<file path="config.mk">
export PLATFORM = ihp-sg13g2
export DESIGN_NAME = maq_h
export DESIGN_NICKNAME = d
export VERILOG_FILES = /design/src/rtl/relogio_pkg.sv /design/src/rtl/maqh_detector_borda.sv /design/src/rtl/maq_h.sv
export SDC_FILE = /design/constraint.sdc
export NUM_CORES = 1
export LEC_CHECK = 0
export CAP_MARGIN = 25
export CORE_AREA = 20 20 83 86
export CTS_CLUSTER_DIAMETER = 40
export DETAILED_ROUTE_END_ITERATION = 6
export DIE_AREA = 0 0 103 106
export DONT_BUFFER_PORTS = 1
export PLACE_DENSITY = 0.35
export SYNTH_ARGS = -nofsm -noshare
export SYNTH_HDL_FRONTEND = slang
export SYNTH_SLANG_ARGS = --single-unit
</file>
<file path="constraint.sdc">
create_clock -name maqh_clock -period 0.8 [get_ports maqh_clock]
set_input_delay 0.04 -clock maqh_clock [delete_from_list [all_inputs] [get_ports maqh_clock]]
set_output_delay 0.04 -clock maqh_clock [all_outputs]
set_load 0.01 [all_outputs]
</file>
<file path="src/rtl/relogio_pkg.sv">
// Shared definitions for the clock stages: hour limits, the BCD hour type
// and the BCD constants derived from them.
package relogio_pkg;

    typedef struct packed {
        logic [1:0] msd;
        logic [3:0] lsd;
    } hora_bcd_t;

    localparam int HORA_MAX_24 = 23;
    localparam int HORA_MAX_12 = 12;
    localparam int HORA_MIN_12 = 1;

    localparam logic [3:0] LSD_MAX = 4'd9;

    function automatic hora_bcd_t bcd_de_int(input int valor);
        hora_bcd_t resultado;
        resultado.msd = 2'(valor / 10);
        resultado.lsd = 4'(valor % 10);
        return resultado;
    endfunction

    localparam hora_bcd_t HORA_ZERO_BCD     = bcd_de_int(0);
    localparam hora_bcd_t HORA_MAX_24_BCD   = bcd_de_int(HORA_MAX_24);
    localparam hora_bcd_t HORA_MAX_12_BCD   = bcd_de_int(HORA_MAX_12);
    localparam hora_bcd_t HORA_MIN_12_BCD   = bcd_de_int(HORA_MIN_12);
    localparam hora_bcd_t HORA_ANTES_12_BCD = bcd_de_int(HORA_MAX_12 - 1);

endpackage

</file>
<file path="src/rtl/maqh_detector_borda.sv">
// Rising-edge detector: one-cycle pulse on the first cycle the input is high.
module maqh_detector_borda (
    input  logic i_clock,
    input  logic i_reset_n,
    input  logic i_in,
    output logic o_pulse
);

    logic r_prev;

    always_ff @(posedge i_clock or negedge i_reset_n) begin
        if (!i_reset_n) begin
            r_prev <= 1'b0;
        end else begin
            r_prev <= i_in;
        end
    end

    assign o_pulse = i_in & ~r_prev;

endmodule

</file>
<file path="src/rtl/maq_h.sv">
// Hour stage of the clock: BCD hour counter advanced by the minute rollover
// or the manual set button. Define MAQH_MODO_12H_EN for the 12 h AM/PM build.
module maq_h
    import relogio_pkg::*;
(
    input  logic       maqh_clock,
    input  logic       maqh_reset_n,
    input  logic       maqh_enable,
    input  logic       maqh_incremento,
    input  logic       maqh_incrementa_hora,
    input  logic       maqh_ajuste,
    output logic [3:0] maqh_lsd,
    output logic [1:0] maqh_msd,
    output logic       maqh_pm,
    output logic       maqh_incrementa_dia
);

    hora_bcd_t r_hora;
    hora_bcd_t w_hora_prox;
    logic      r_dia;
    logic      w_tick;
    logic      w_ajuste_pulso;
    logic      w_avanca;
    logic      w_wrap;
    logic      w_ilegal;

    maqh_detector_borda u_detector_borda (
        .i_clock   (maqh_clock),
        .i_reset_n (maqh_reset_n),
        .i_in      (maqh_ajuste),
        .o_pulse   (w_ajuste_pulso)
    );

    assign w_tick   = maqh_enable & maqh_incremento & maqh_incrementa_hora;
    assign w_avanca = w_tick | w_ajuste_pulso;

`ifdef MAQH_MODO_12H_EN

    logic r_pm;
    logic w_pm_prox;

    assign w_ilegal = (r_hora.lsd > LSD_MAX)
                    || (r_hora.msd > HORA_MAX_12_BCD.msd)
                    || ((r_hora.msd == HORA_MAX_12_BCD.msd) && (r_hora.lsd > HORA_MAX_12_BCD.lsd))
                    || ((r_hora.msd == HORA_ZERO_BCD.msd) && (r_hora.lsd < HORA_MIN_12_BCD.lsd));

    // The day ends when 11 PM rolls to 12 AM, i.e. on the 11->12 step while PM is set.
    always_comb begin
        w_hora_prox = r_hora;
        w_pm_prox   = r_pm;
        w_wrap      = 1'b0;
        if (w_avanca) begin
            if (w_ilegal) begin
                w_hora_prox = HORA_MAX_12_BCD;
                w_pm_prox   = 1'b0;
            end else if (r_hora == HORA_MAX_12_BCD) begin
                w_hora_prox = HORA_MIN_12_BCD;
            end else if (r_hora == HORA_ANTES_12_BCD) begin
                w_hora_prox = HORA_MAX_12_BCD;
                w_pm_prox   = ~r_pm;
                w_wrap      = r_pm;
            end else if (r_hora.lsd == LSD_MAX) begin
                w_hora_prox.msd = r_hora.msd + 2'd1;
                w_hora_prox.lsd = 4'd0;
            end else begin
                w_hora_prox.lsd = r_hora.lsd + 4'd1;
            end
        end
    end

    always_ff @(posedge maqh_clock or negedge maqh_reset_n) begin
        if (!maqh_reset_n) begin
            r_hora <= HORA_MAX_12_BCD;
            r_pm   <= 1'b0;
            r_dia  <= 1'b0;
        end else begin
            r_hora <= w_hora_prox;
            r_pm   <= w_pm_prox;
            r_dia  <= w_tick & w_wrap;
        end
    end

    assign maqh_pm = r_pm;

`else

    assign w_ilegal = (r_hora.lsd > LSD_MAX)
                    || (r_hora.msd > HORA_MAX_24_BCD.msd)
                    || ((r_hora.msd == HORA_MAX_24_BCD.msd) && (r_hora.lsd > HORA_MAX_24_BCD.lsd));

    always_comb begin
        w_hora_prox = r_hora;
        w_wrap      = 1'b0;
        if (w_avanca) begin
            if (w_ilegal) begin
                w_hora_prox = HORA_ZERO_BCD;
            end else if (r_hora == HORA_MAX_24_BCD) begin
                w_hora_prox = HORA_ZERO_BCD;
                w_wrap      = 1'b1;
            end else if (r_hora.lsd == LSD_MAX) begin
                w_hora_prox.msd = r_hora.msd + 2'd1;
                w_hora_prox.lsd = 4'd0;
            end else begin
                w_hora_prox.lsd = r_hora.lsd + 4'd1;
            end
        end
    end

    // Only a minute-driven wrap ends the day; a manual set through midnight does not.
    always_ff @(posedge maqh_clock or negedge maqh_reset_n) begin
        if (!maqh_reset_n) begin
            r_hora <= HORA_ZERO_BCD;
            r_dia  <= 1'b0;
        end else begin
            r_hora <= w_hora_prox;
            r_dia  <= w_tick & w_wrap;
        end
    end

    assign maqh_pm = 1'b0;

`endif

    assign maqh_lsd            = r_hora.lsd;
    assign maqh_msd            = r_hora.msd;
    assign maqh_incrementa_dia = r_dia;

endmodule
</file>
Word level (Yosys, flattened, before mapping)

Index checks and enable logic that the tools add are counted.

Register bits: 8
Input port bits: 6
Word-level logic and storage cells: 30

$add $sub $neg: 2
Magnitude comparators: 3
Eq/ne operators: 3
Mux-type cells: 7
Bitwise logic cells: 6
Reduce and logical (&&, ||, !) cells: 5

Operators with widths:

| cell                                                           | count |
|---|---|
| 2-to-1 mux 6 bit                                               | 2 |
| == test 6 bit (second input constant)                          | 1 |
| adder 4 x 1 -> 4 bit (second input constant)                   | 1 |
| bitwise AND 1 bit                                              | 4 |
| == test 4 bit (second input constant)                          | 1 |
| greater-than comparator 4 x 2 -> 1 bit (second input constant) | 1 |
| greater-than comparator 4 bit (second input constant)          | 1 |
| 2-to-1 mux 4 bit                                               | 1 |
| 2-to-1 mux 1 bit                                               | 3 |
| nonzero test 3 bit                                             | 1 |
| adder 2 x 1 -> 2 bit (second input constant)                   | 1 |
| == test 2 bit (second input constant)                          | 1 |
| greater-than comparator 2 bit (second input constant)          | 1 |
| logical OR 1 bit                                               | 2 |
| 2-to-1 mux 2 bit                                               | 1 |
| AND reduction 2 bit                                            | 1 |
| logical AND 1 bit                                              | 1 |
| inverter 1 bit                                                 | 1 |
| OR 1 bit                                                       | 1 |

Longest topological paths before layout

Gate-level depths: netlist of run 1.

Word-level depth: 6
Mapped depth: 4

Hierarchy

Synthesis of run 1 repeated with hierarchy kept, for this count alone.

Cell total of the unflattened synthesis: 54
Area, all modules: 818.3 um^2

By module, submodules not included:

| module              | instances | cells an instance | area an instance (um^2) | seq. area each (um^2) |
|---|---|---|---|---|
| maq_h               | 1         | 52                | 756.6                   | 342.9 |
| maqh_detector_borda | 1         | 2                 | 61.7                    | 49.0 |

Worst setup path before layout of run 1

No wires, ideal clock.

Kind: register -> register
Start: reg r_hora (netlist bit maqh_lsd[2])
End: reg r_hora (netlist bit maqh_lsd[1])
Arrival time: 750 ps
Data required time: 683 ps
Path slack: -67 ps
Stages on the path, launching flop included: 5
Path buffers: 0
Period minus slack after synthesis: 867 ps
Cells stage by stage: dfrbpq_1 > o21ai_1 > a22oi_1 > nor4_2 > a21o_1

Longest elaborated chain between the ends: 4

RTL lines:

| item                                                        | RTL line                 | source |
|---|---|---|
| start, declared                                             | maq_h.sv:18              | `hora_bcd_t r_hora;` |
| start signal, assigned                                      | maq_h.sv:115             | `r_hora <= w_hora_prox;` |
| greater-than comparator 4 bit, or another cell as far along | maq_h.sv:87              | `assign w_ilegal = (r_hora.lsd > LSD_MAX)` |
| logical OR 1 bit, or another cell as far along              | maq_h.sv:88              | `\|\| (r_hora.msd > HORA_MAX_24_BCD.msd)` |
| logical OR 1 bit or 2-to-1 mux 6 bit (tied branches)        | maq_h.sv:89, maq_h.sv:97 |  |
| 2-to-1 mux 6 bit (*)                                        | maq_h.sv:95              | `if (w_ilegal) begin` |

Every way passes the cells marked *; elsewhere a longest branch is shown, timed or not.
A chain may end at the register's enable or synchronous reset.

Final worst setup path of run 1

Start: reg r_hora (netlist bit maqh_lsd[1])
End: reg r_hora (netlist bit maqh_lsd[0])

The elaborated chain is that of the path after synthesis.

==> results of run 1 <==
## flip-flops by register name (all words and copies together) (netlist names)
signal	count
maqh_msd	2
maqh_incrementa_dia	1
u_detector_borda.r_prev	1
maqh_lsd	4
## routing by layer
layer   share of wire, %  global-route usage, %
Metal2                54                   6.48
Metal3                45                   4.44
Metal4               1.6                      0
Metal5                 0                      0
## synthesized netlist by cell type
cell type,number
a21o_1,2
a21oi_1,3
a221oi_1,1
a22oi_1,2
and2_1,4
and3_1,1
buf_1,1
dfrbpq_1,8
inv_1,3
nand2_1,5
nand2b_1,4
nand3_1,4
nor2_1,4
nor3_1,2
nor4_2,1
o21ai_1,6
or3_1,2
tielo,1
## worst max-delay path by stage
stage / cells past startpoint / end / slack (ns)
2_1_floorplan: 4 / maqh_lsd[1]$_DFFE_PN0P_ / -0.02
3_3_place_gp: 4 / maqh_lsd[1]$_DFFE_PN0P_ / -0.07
3_5_place_dp: 4 / maqh_lsd[1]$_DFFE_PN0P_ / -0.09
4_1_cts: 5 / maqh_lsd[1]$_DFFE_PN0P_ / -0.07
5_1_grt: 5 / maqh_lsd[1]$_DFFE_PN0P_ / -0.14
6_report: 5 / maqh_lsd[0]$_DFFE_PN0P_ / -0.07
## timing repair
action / in CTS / in global routing
hold buffers: 2 / 0
gates resized for setup: 2 / 1
endpoints found under the setup margin: 5 / 6
setup buffers: 5 / 0
hold endpoints to repair: 9 / 0
pin swaps: 6 / 0
gates cloned: 0 / 0
## critical path, cell delays in order (launching register included)
cell and delay, ns:
dfrbpq_2 0.20, o21ai_1 0.15, a22oi_1 0.12, buf_4 0.11, nor3_1 0.08, a21o_1 0.09
## where the power goes
part / switching (mW) / total, mW / internal [mW]
logic: 0.475 / 0.903 / 0.428
registers: 0.0701 / 0.830 / 0.760
clock network: 0.0849 / 0.173 / 0.0880
total: 0.630 / 1.91 / 1.28
## metrics by stage
step                      power (mW)  hold slack (ns)
after floorplan                 1.27           0.0722
after global placement          1.64           0.0728
after detailed placement        1.64           0.0727
after CTS                       1.92           0.0874
after global routing            2.07            0.107
final                           1.91           0.0860
## final cells by class
class	count	area (sq um)
Clock buffer	4	34.5
Multi-Input combinational cell	41	408
Inverter	3	16.3
Fill cell	281	2660
Timing Repair Buffer	31	252
Sequential cell	8	399
Tie cell	1	7.26
## cell families (layout without fill, tap and decap cells)
family	after synthesis	after routing	synth area share [%]
AND/OR/NAND/NOR	27	27	30.8
AO/OA/AOI/OAI	14	14	17.5
flip-flops	8	8	47.9
buffers and inverters	4	38	2.88
other	1	1	0.887
==> flow_metrics.tcl, run 1 <==
set metrics [dict create \
    syn_to_final_growth_pct 36.6 \
    start_util_pct 21.7 \
    pre_cts_ws_ns -0.0870 \
    reg2regPathDepth 5 \
    wl_metal2_um 1020 \
    io_pins 14 \
    p_per_area_nw_per_um2 1710 \
    grt.overflow.total 0 \
    cts_made_buffers 3 \
    required_ns 0.83 \
    hold_viol_final 0 \
    grt_usage_pct 2.66 \
    p_leak_nw 166 \
    yosysSeqAreaShare_pct 47.9 \
    synth_area_sq_um 818 \
    finalWorstPathRequiredPeriod_ns 0.866 \
    drv_fanout 0 \
    timing.fmax_mhz 1150 \
    endpoint_kind "flip-flop" \
    diodes 0 \
    vdd_ir_drop_max_mv 4.67 \
    synth_top_area_share_pct 47.9 \
    status "finished with violations" \
    wl_per_cell_um 21.7 \
    grt_pass1_wl_um 3080 \
    drive_gt1_share_pct 14.8 \
    cts_tree "done" \
    fin_crit_sh_pct 108 \
    wl_um 1910 \
    synth_cell_types 18 \
    port_buffers 0 \
    syn-num-nets 60 \
    core_area_sq_um 3770 \
    synth_area_leaders "dfrbpq_1, o21ai_1, and2_1, nand2_1, nand2b_1" \
    dr_total_vias 465 \
    clock_skew_ns 0.00587 \
    hp-class "primary input to flip-flop" \
    firstDrtPassIters 4 \
    hpwl_um 1590 \
    drv_cap 0 \
    fin_ws_ns -0.0659 \
    yosys.area.top_type "dfrbpq_1" \
    clk_path_buf_depth 2 \
    final_common_cell "buf_1" \
    max_slew.worst_pin.slew_ns 0.230 \
    rows 16 \
    ant_nets 0 \
    antenna_found_initial 0 \
    dp_cells 77 \
    drv_slew 0 \
    dieWidth_um 103 \
    clk_latency_ns 0.15 \
    synth_seq_cells 8 \
    r2r-start "maqh_lsd[1]$_DFFE_PN0P_" \
    tapCellCount 0 \
    slew_headroom_pct 90.8 \
    critPathMaxFanout 4 \
    rsz0062_at_grt "yes" \
    grt_max_degree 9 \
    wl_metal3_um 857 \
    path_class "flip-flop to flip-flop" \
    cts_root_buf "buf_2" \
    final_area_sq_um 1120 \
    dr_wl_metal4_um 30 \
    arrival_ns 0.90 \
    clk_pin_slew_ns 0.05 \
    hp-start "maqh_incrementa_hora" \
    dpl_cell_area_sq_um 996 \
    critPathLaunch "maqh_lsd[1]$_DFFE_PN0P_" \
    drtIter0Drc 15 \
    fin_nets 95 \
    hold_path_end "maqh_incrementa_dia$_DFF_PN0_" \
    htreeDepth 1 \
    violations "negative setup slack" \
    yosysWarnings 1 \
    cts.sinks 8 \
    setup_viol 6 \
    final_util_pct 29.6 \
    layoutNonFillerInstCount 88 \
    whs_path_depth 3 \
    layout_common_cells "buf_1, o21ai_1" \
    dieArea_sq_um 10900 \
    drc 0 \
    die_height_um 106 \
    synthCells 54 \
    postSynthAreaPerCell_sq_um 15.2 \
    place_congestion 0.473 \
    reg2reg_to "maqh_lsd[0]$_DFFE_PN0P_" \
    startpoint_type "flip-flop" \
    avgViaCountPerCell 5.28 \
    grt_pass1_vias 487 \
    tns_ns -0.235 \
    rrSetupSlack_ns -0.07 \
]
No activity file was read; power rests on OpenSTA's default activity.
==> run 2: changes to the inputs <==
--- a/config.mk
+++ b/config.mk
@@ -7,6 +7,7 @@
 export LEC_CHECK = 0
 export CAP_MARGIN = 25
 export CORE_AREA = 20 20 83 86
+export CTS_BUF_LIST = sg13g2_buf_8
 export CTS_CLUSTER_DIAMETER = 40
 export DETAILED_ROUTE_END_ITERATION = 6
 export DIE_AREA = 0 0 103 106
==> flow_metrics.tcl, run 2 (synthesized netlist as in run 1, its figures left out) <==
set metrics [dict create \
    hp-class "primary input to asynchronous set/reset pin" \
    max_slew.worst_pin.slew_ns 0.164 \
    drive_gt1_share_pct 13.6 \
    clk_pin_slew_ns 0.02 \
    drv_fanout 0 \
    p_leak_nw 165 \
    diodes 0 \
    syn_to_final_growth_pct 39.9 \
    drtIter0Drc 22 \
    grt_max_degree 9 \
    vdd_ir_drop_max_mv 4.70 \
    largest_reg_flops 4 \
    p_per_area_nw_per_um2 1850 \
    wl_um 1920 \
    ant_nets 0 \
    rsz0062_at_grt "yes" \
    fin_nets 95 \
    die_height_um 106 \
    cp_num_buf_inv 1 \
    grt.overflow.total 0 \
    critPathTopFamily "compound AO/OA/AOI/OAI gates" \
    cts_made_buffers 3 \
    finalWorstPathRequiredPeriod_ns 0.874 \
    critPathMaxFanout 4 \
    dieWidth_um 103 \
    path_cells "o21ai_1 -> a22oi_1 -> buf_4 -> nor3_1 -> a21o_1" \
    wl_per_cell_um 21.8 \
    timing.fmax_mhz 1140 \
    slew_headroom_pct 93.4 \
    htreeDepth 1 \
    dr_total_vias 471 \
    hpwl_um 1590 \
    final_util_pct 30.3 \
    grt_pass1_wl_um 3090 \
    final_common_cell "buf_1" \
    grt_usage_pct 2.66 \
    status "finished with violations" \
    fin_ws_ns -0.0740 \
    dieArea_sq_um 10900 \
    port_buffers 0 \
    power_mw 2.12 \
    fin_crit_sh_pct 109 \
    drv_cap 0 \
    clk_path_buf_depth 2 \
    cts_tree "done" \
    endpoint_kind "flip-flop" \
    setup_viol 6 \
    layout_common_cells "buf_1, o21ai_1" \
    drc 0 \
    timing.hold.ws_ns 0.0138 \
    required_ns 0.80 \
    slowest_stage "dfrbpq_2" \
    drv_slew 0 \
    tapCellCount 0 \
    io_pins 14 \
    cpPeakStageDelay_ns 0.19 \
    pre_cts_ws_ns -0.0870 \
    tns_ns -0.276 \
    path_class "flip-flop to flip-flop" \
    violations "negative setup slack" \
    core_area_sq_um 3770 \
    hold_viol_final 0 \
    place_congestion 0.473 \
    clk_latency_ns 0.12 \
    avgViaCountPerCell 5.35 \
    startpoint_type "flip-flop" \
    antenna_found_initial 0 \
    arrival_ns 0.88 \
    start_util_pct 21.7 \
    grt_pass1_vias 490 \
    firstDrtPassIters 4 \
    cts_root_buf "buf_8" \
    clock_skew_ns 0.00177 \
    cts.sinks 8 \
    rows 16 \
]
==> run 2: cell count changes in the layout (fill, tap and decap cells not counted), sizes merged <==
cell / change
dlygate4sd3: -1
inv: +1
==> run 2: timing repair <==
| item | in CTS | in global routing |
|---|---|---|
| gates resized for setup | 2 | 0 |
| pin swaps | 6 | 0 |
| hold buffers | 1 | 0 |
| endpoints found under the setup margin | 5 | 6 |
| endpoints found under the hold margin | 1 | 0 |
| setup buffers | 6 | 0 |
==> run 2: layout make-up <==
type	instances	area (sq um)
clock inverters	1	5.44
inverters	3	16.3
multi-input cells	41	403
clock buffers	3	70.8
flip-flops and latches	8	399
fillers	279	2630
tie cells	1	7.26
repair buffers	31	243
==> run 2: per-stage QoR <==
stage,instances,instance area (sq um)
floorplan,54,827
global placement,77,996
detailed placement,77,996
CTS,88,1140
global route,88,1140
finish,88,1140
==> run 2: layer usage <==
metal | global-route usage (%) | share of wire (%) | wire (um) | up-vias
Metal1 | - | - | - | 265
Metal2 | 6.62 | 55 | 1050 | 204
Metal3 | 4.34 | 44 | 851 | 2
Metal4 | 0 | 0.52 | 10 | 0
Metal5 | 0 | 0 | 0 | -
==> run 2: where the power goes <==
part | internal [mW] | switching (mW) | total [mW]
logic | 0.424 | 0.474 | 0.898
registers | 0.764 | 0.0707 | 0.835
clock network | 0.279 | 0.104 | 0.383
total | 1.47 | 0.649 | 2.12
==> run 2: worst paths after layout <==
kind	start	end	slack (ns)	depth (start not counted)
hold reg to reg	maqh_msd[1]$_DFFE_PN0P_	maqh_msd[1]$_DFFE_PN0P_	0.34	2
setup / recovery	maqh_lsd[1]$_DFFE_PN0P_	maqh_lsd[0]$_DFFE_PN0P_	-0.07	5
max in group asynchronous	maqh_reset_n	maqh_lsd[2]$_DFFE_PN0P_	0.76	0
setup reg to reg	maqh_lsd[1]$_DFFE_PN0P_	maqh_lsd[0]$_DFFE_PN0P_	-0.07	5
hold / removal	maqh_reset_n	maqh_msd[0]$_DFFE_PN0P_	0.01	0
min in group maqh_clock	maqh_incrementa_hora	maqh_incrementa_dia$_DFF_PN0_	0.13	3
==> run 2: worst register-to-register path, delay by kind of cell (launching register included) <==
| kind | cells | stage delay [ns] |
|---|---|---|
| AND/OR/NAND/NOR | 1 | 0.08 |
| flip-flops | 1 | 0.19 |
| AO/OA/AOI/OAI | 3 | 0.38 |
| buffers and inverters | 1 | 0.11 |
==> run 3: changes to the inputs <==
--- a/config.mk
+++ b/config.mk
@@ -12,6 +12,7 @@
 export DETAILED_ROUTE_END_ITERATION = 6
 export DIE_AREA = 0 0 103 106
 export DONT_BUFFER_PORTS = 1
+export HOLD_SLACK_MARGIN = 0.15
 export PLACE_DENSITY = 0.35
 export SYNTH_ARGS = -nofsm -noshare
 export SYNTH_HDL_FRONTEND = slang
==> flow_metrics.tcl, run 3 (synthesized netlist as in run 1, its figures left out) <==
set metrics [dict create \
    grt_max_degree 9 \
    clk_latency_ns 0.12 \
    hp-start "maqh_ajuste" \
    tapCellCount 0 \
    drv_cap 0 \
    arrival_ns 0.88 \
    antenna_found_initial 0 \
    dr_total_vias 482 \
    wl_um 1940 \
    top_usage_layer "Metal2" \
    htreeDepth 1 \
    fin_crit_sh_pct 109 \
    critPathMaxFanout 4 \
    avgViaCountPerCell 5.36 \
    final_common_cell "buf_1" \
    path_cells "o21ai_1 -> a22oi_1 -> buf_4 -> nor3_1 -> a21o_1" \
    use_metal2_pct 6.67 \
    cts_tree "done" \
    drv_fanout 0 \
    final_area_sq_um 1180 \
    hpwl_um 1590 \
    port_buffers 0 \
    dieArea_sq_um 10900 \
    gr-usage-metal3_pct 4.38 \
    max_slew.worst_pin.slew_ns 0.230 \
    slowest_stage "dfrbpq_2" \
    clock_skew_ns 0.00169 \
    core_area_sq_um 3770 \
    timing.hold.ws_ns 0.233 \
    die_height_um 106 \
    p_leak_nw 163 \
    dieWidth_um 103 \
    use_metal4_pct 0 \
    drive_gt1_share_pct 13.3 \
    grt.overflow.total 0 \
    setup_viol 6 \
    startpoint_type "flip-flop" \
    syn_to_final_growth_pct 43.9 \
    r2r-start "maqh_lsd[1]$_DFFE_PN0P_" \
    dpl_cell_area_sq_um 996 \
    hold_viol_final 0 \
    drtIter0Drc 18 \
    io_pins 14 \
    clk_path_buf_depth 2 \
    path_class "flip-flop to flip-flop" \
    grt_usage_pct 2.68 \
    start_util_pct 21.7 \
    grt_pass1_wl_um 3120 \
    drc 0 \
    cts.sinks 8 \
    layoutNonFillerInstCount 90 \
    finalWorstPathRequiredPeriod_ns 0.874 \
    rrSetupSlack_ns -0.07 \
    ant_nets 0 \
    place_congestion 0.473 \
    critPathLaunch "maqh_lsd[1]$_DFFE_PN0P_" \
    vdd_ir_drop_max_mv 4.68 \
    wl_per_cell_um 21.6 \
    clk_pin_slew_ns 0.02 \
    cpPeakStageDelay_ns 0.19 \
    dp_cells 77 \
    diodes 0 \
    fin_nets 97 \
    status "finished with violations" \
    p_per_area_nw_per_um2 1810 \
    timing.fmax_mhz 1140 \
    drv_slew 0 \
    cts_made_buffers 3 \
    cp_num_buf_inv 1 \
    pre_cts_ws_ns -0.0870 \
    cts_root_buf "buf_8" \
    required_ns 0.80 \
    rsz0062_at_grt "yes" \
    hp-class "primary input to flip-flop" \
    slew_headroom_pct 90.8 \
    critPathTopFamily "compound AO/OA/AOI/OAI gates" \
    largest_reg_flops 4 \
    rows 16 \
    firstDrtPassIters 2 \
    layout_common_cells "buf_1, o21ai_1" \
    endpoint_kind "flip-flop" \
    fin_ws_ns -0.0738 \
    violations "negative setup slack" \
    grt_pass1_vias 490 \
    power_mw 2.13 \
]
run 3: final timing paths:
path,cells past startpoint,endpoint
hold / removal,3,maqh_msd[1]$_DFFE_PN0P_
setup reg to reg,5,maqh_lsd[0]$_DFFE_PN0P_
hold reg to reg,2,maqh_msd[1]$_DFFE_PN0P_
max in group asynchronous,1,maqh_lsd[2]$_DFFE_PN0P_
min in group asynchronous,1,maqh_msd[0]$_DFFE_PN0P_
setup / recovery,5,maqh_lsd[0]$_DFFE_PN0P_
run 3: metrics by stage:
stage | utilization [%] | setup TNS [ns]
2_1_floorplan | - | -0.0190
3_3_place_gp | 26.4 | -0.134
3_5_place_dp | 26.4 | -0.196
4_1_cts | 31.2 | -0.223
5_1_grt | 31.2 | -0.744
6_report | 31.2 | -0.271
run 3: final cells by class:
class,count,area (sq um)
flip-flops and latches,8,399
clock buffers,3,70.8
inverters,3,16.3
multi-input cells,41,403
clock inverters,1,5.44
fillers,278,2600
tie cells,1,7.26
repair buffers,33,276
run 3: timing repair:
item,4_1_cts,5_1_grt
hold buffers,3,0
gates resized for setup,2,0
setup endpoints to repair,5,6
hold endpoints to repair,10,0
setup buffers,6,0
pin swaps,6,0
run 3: routing by layer:
layer / vias to the layer above / share of wire (%) / wire (um)
Metal5: - / 0 / 0
Metal1: 268 / - / -
Metal4: 0 / 1.1 / 22
Metal3: 6 / 44 / 856
Metal2: 208 / 55 / 1070
run 3: report_power, final:
group	internal [mW]	switching [mW]
Combinational	0.429	0.479
Clock	0.279	0.110
Sequential	0.764	0.0703
Total	1.47	0.659
run 3: worst reg2reg max path: cells and delay by family (launching register included):
family          cells  stage delay, ns
buf+inv             1            0.11
compound gates      3            0.37
simple gates        1            0.08
flops               1            0.19
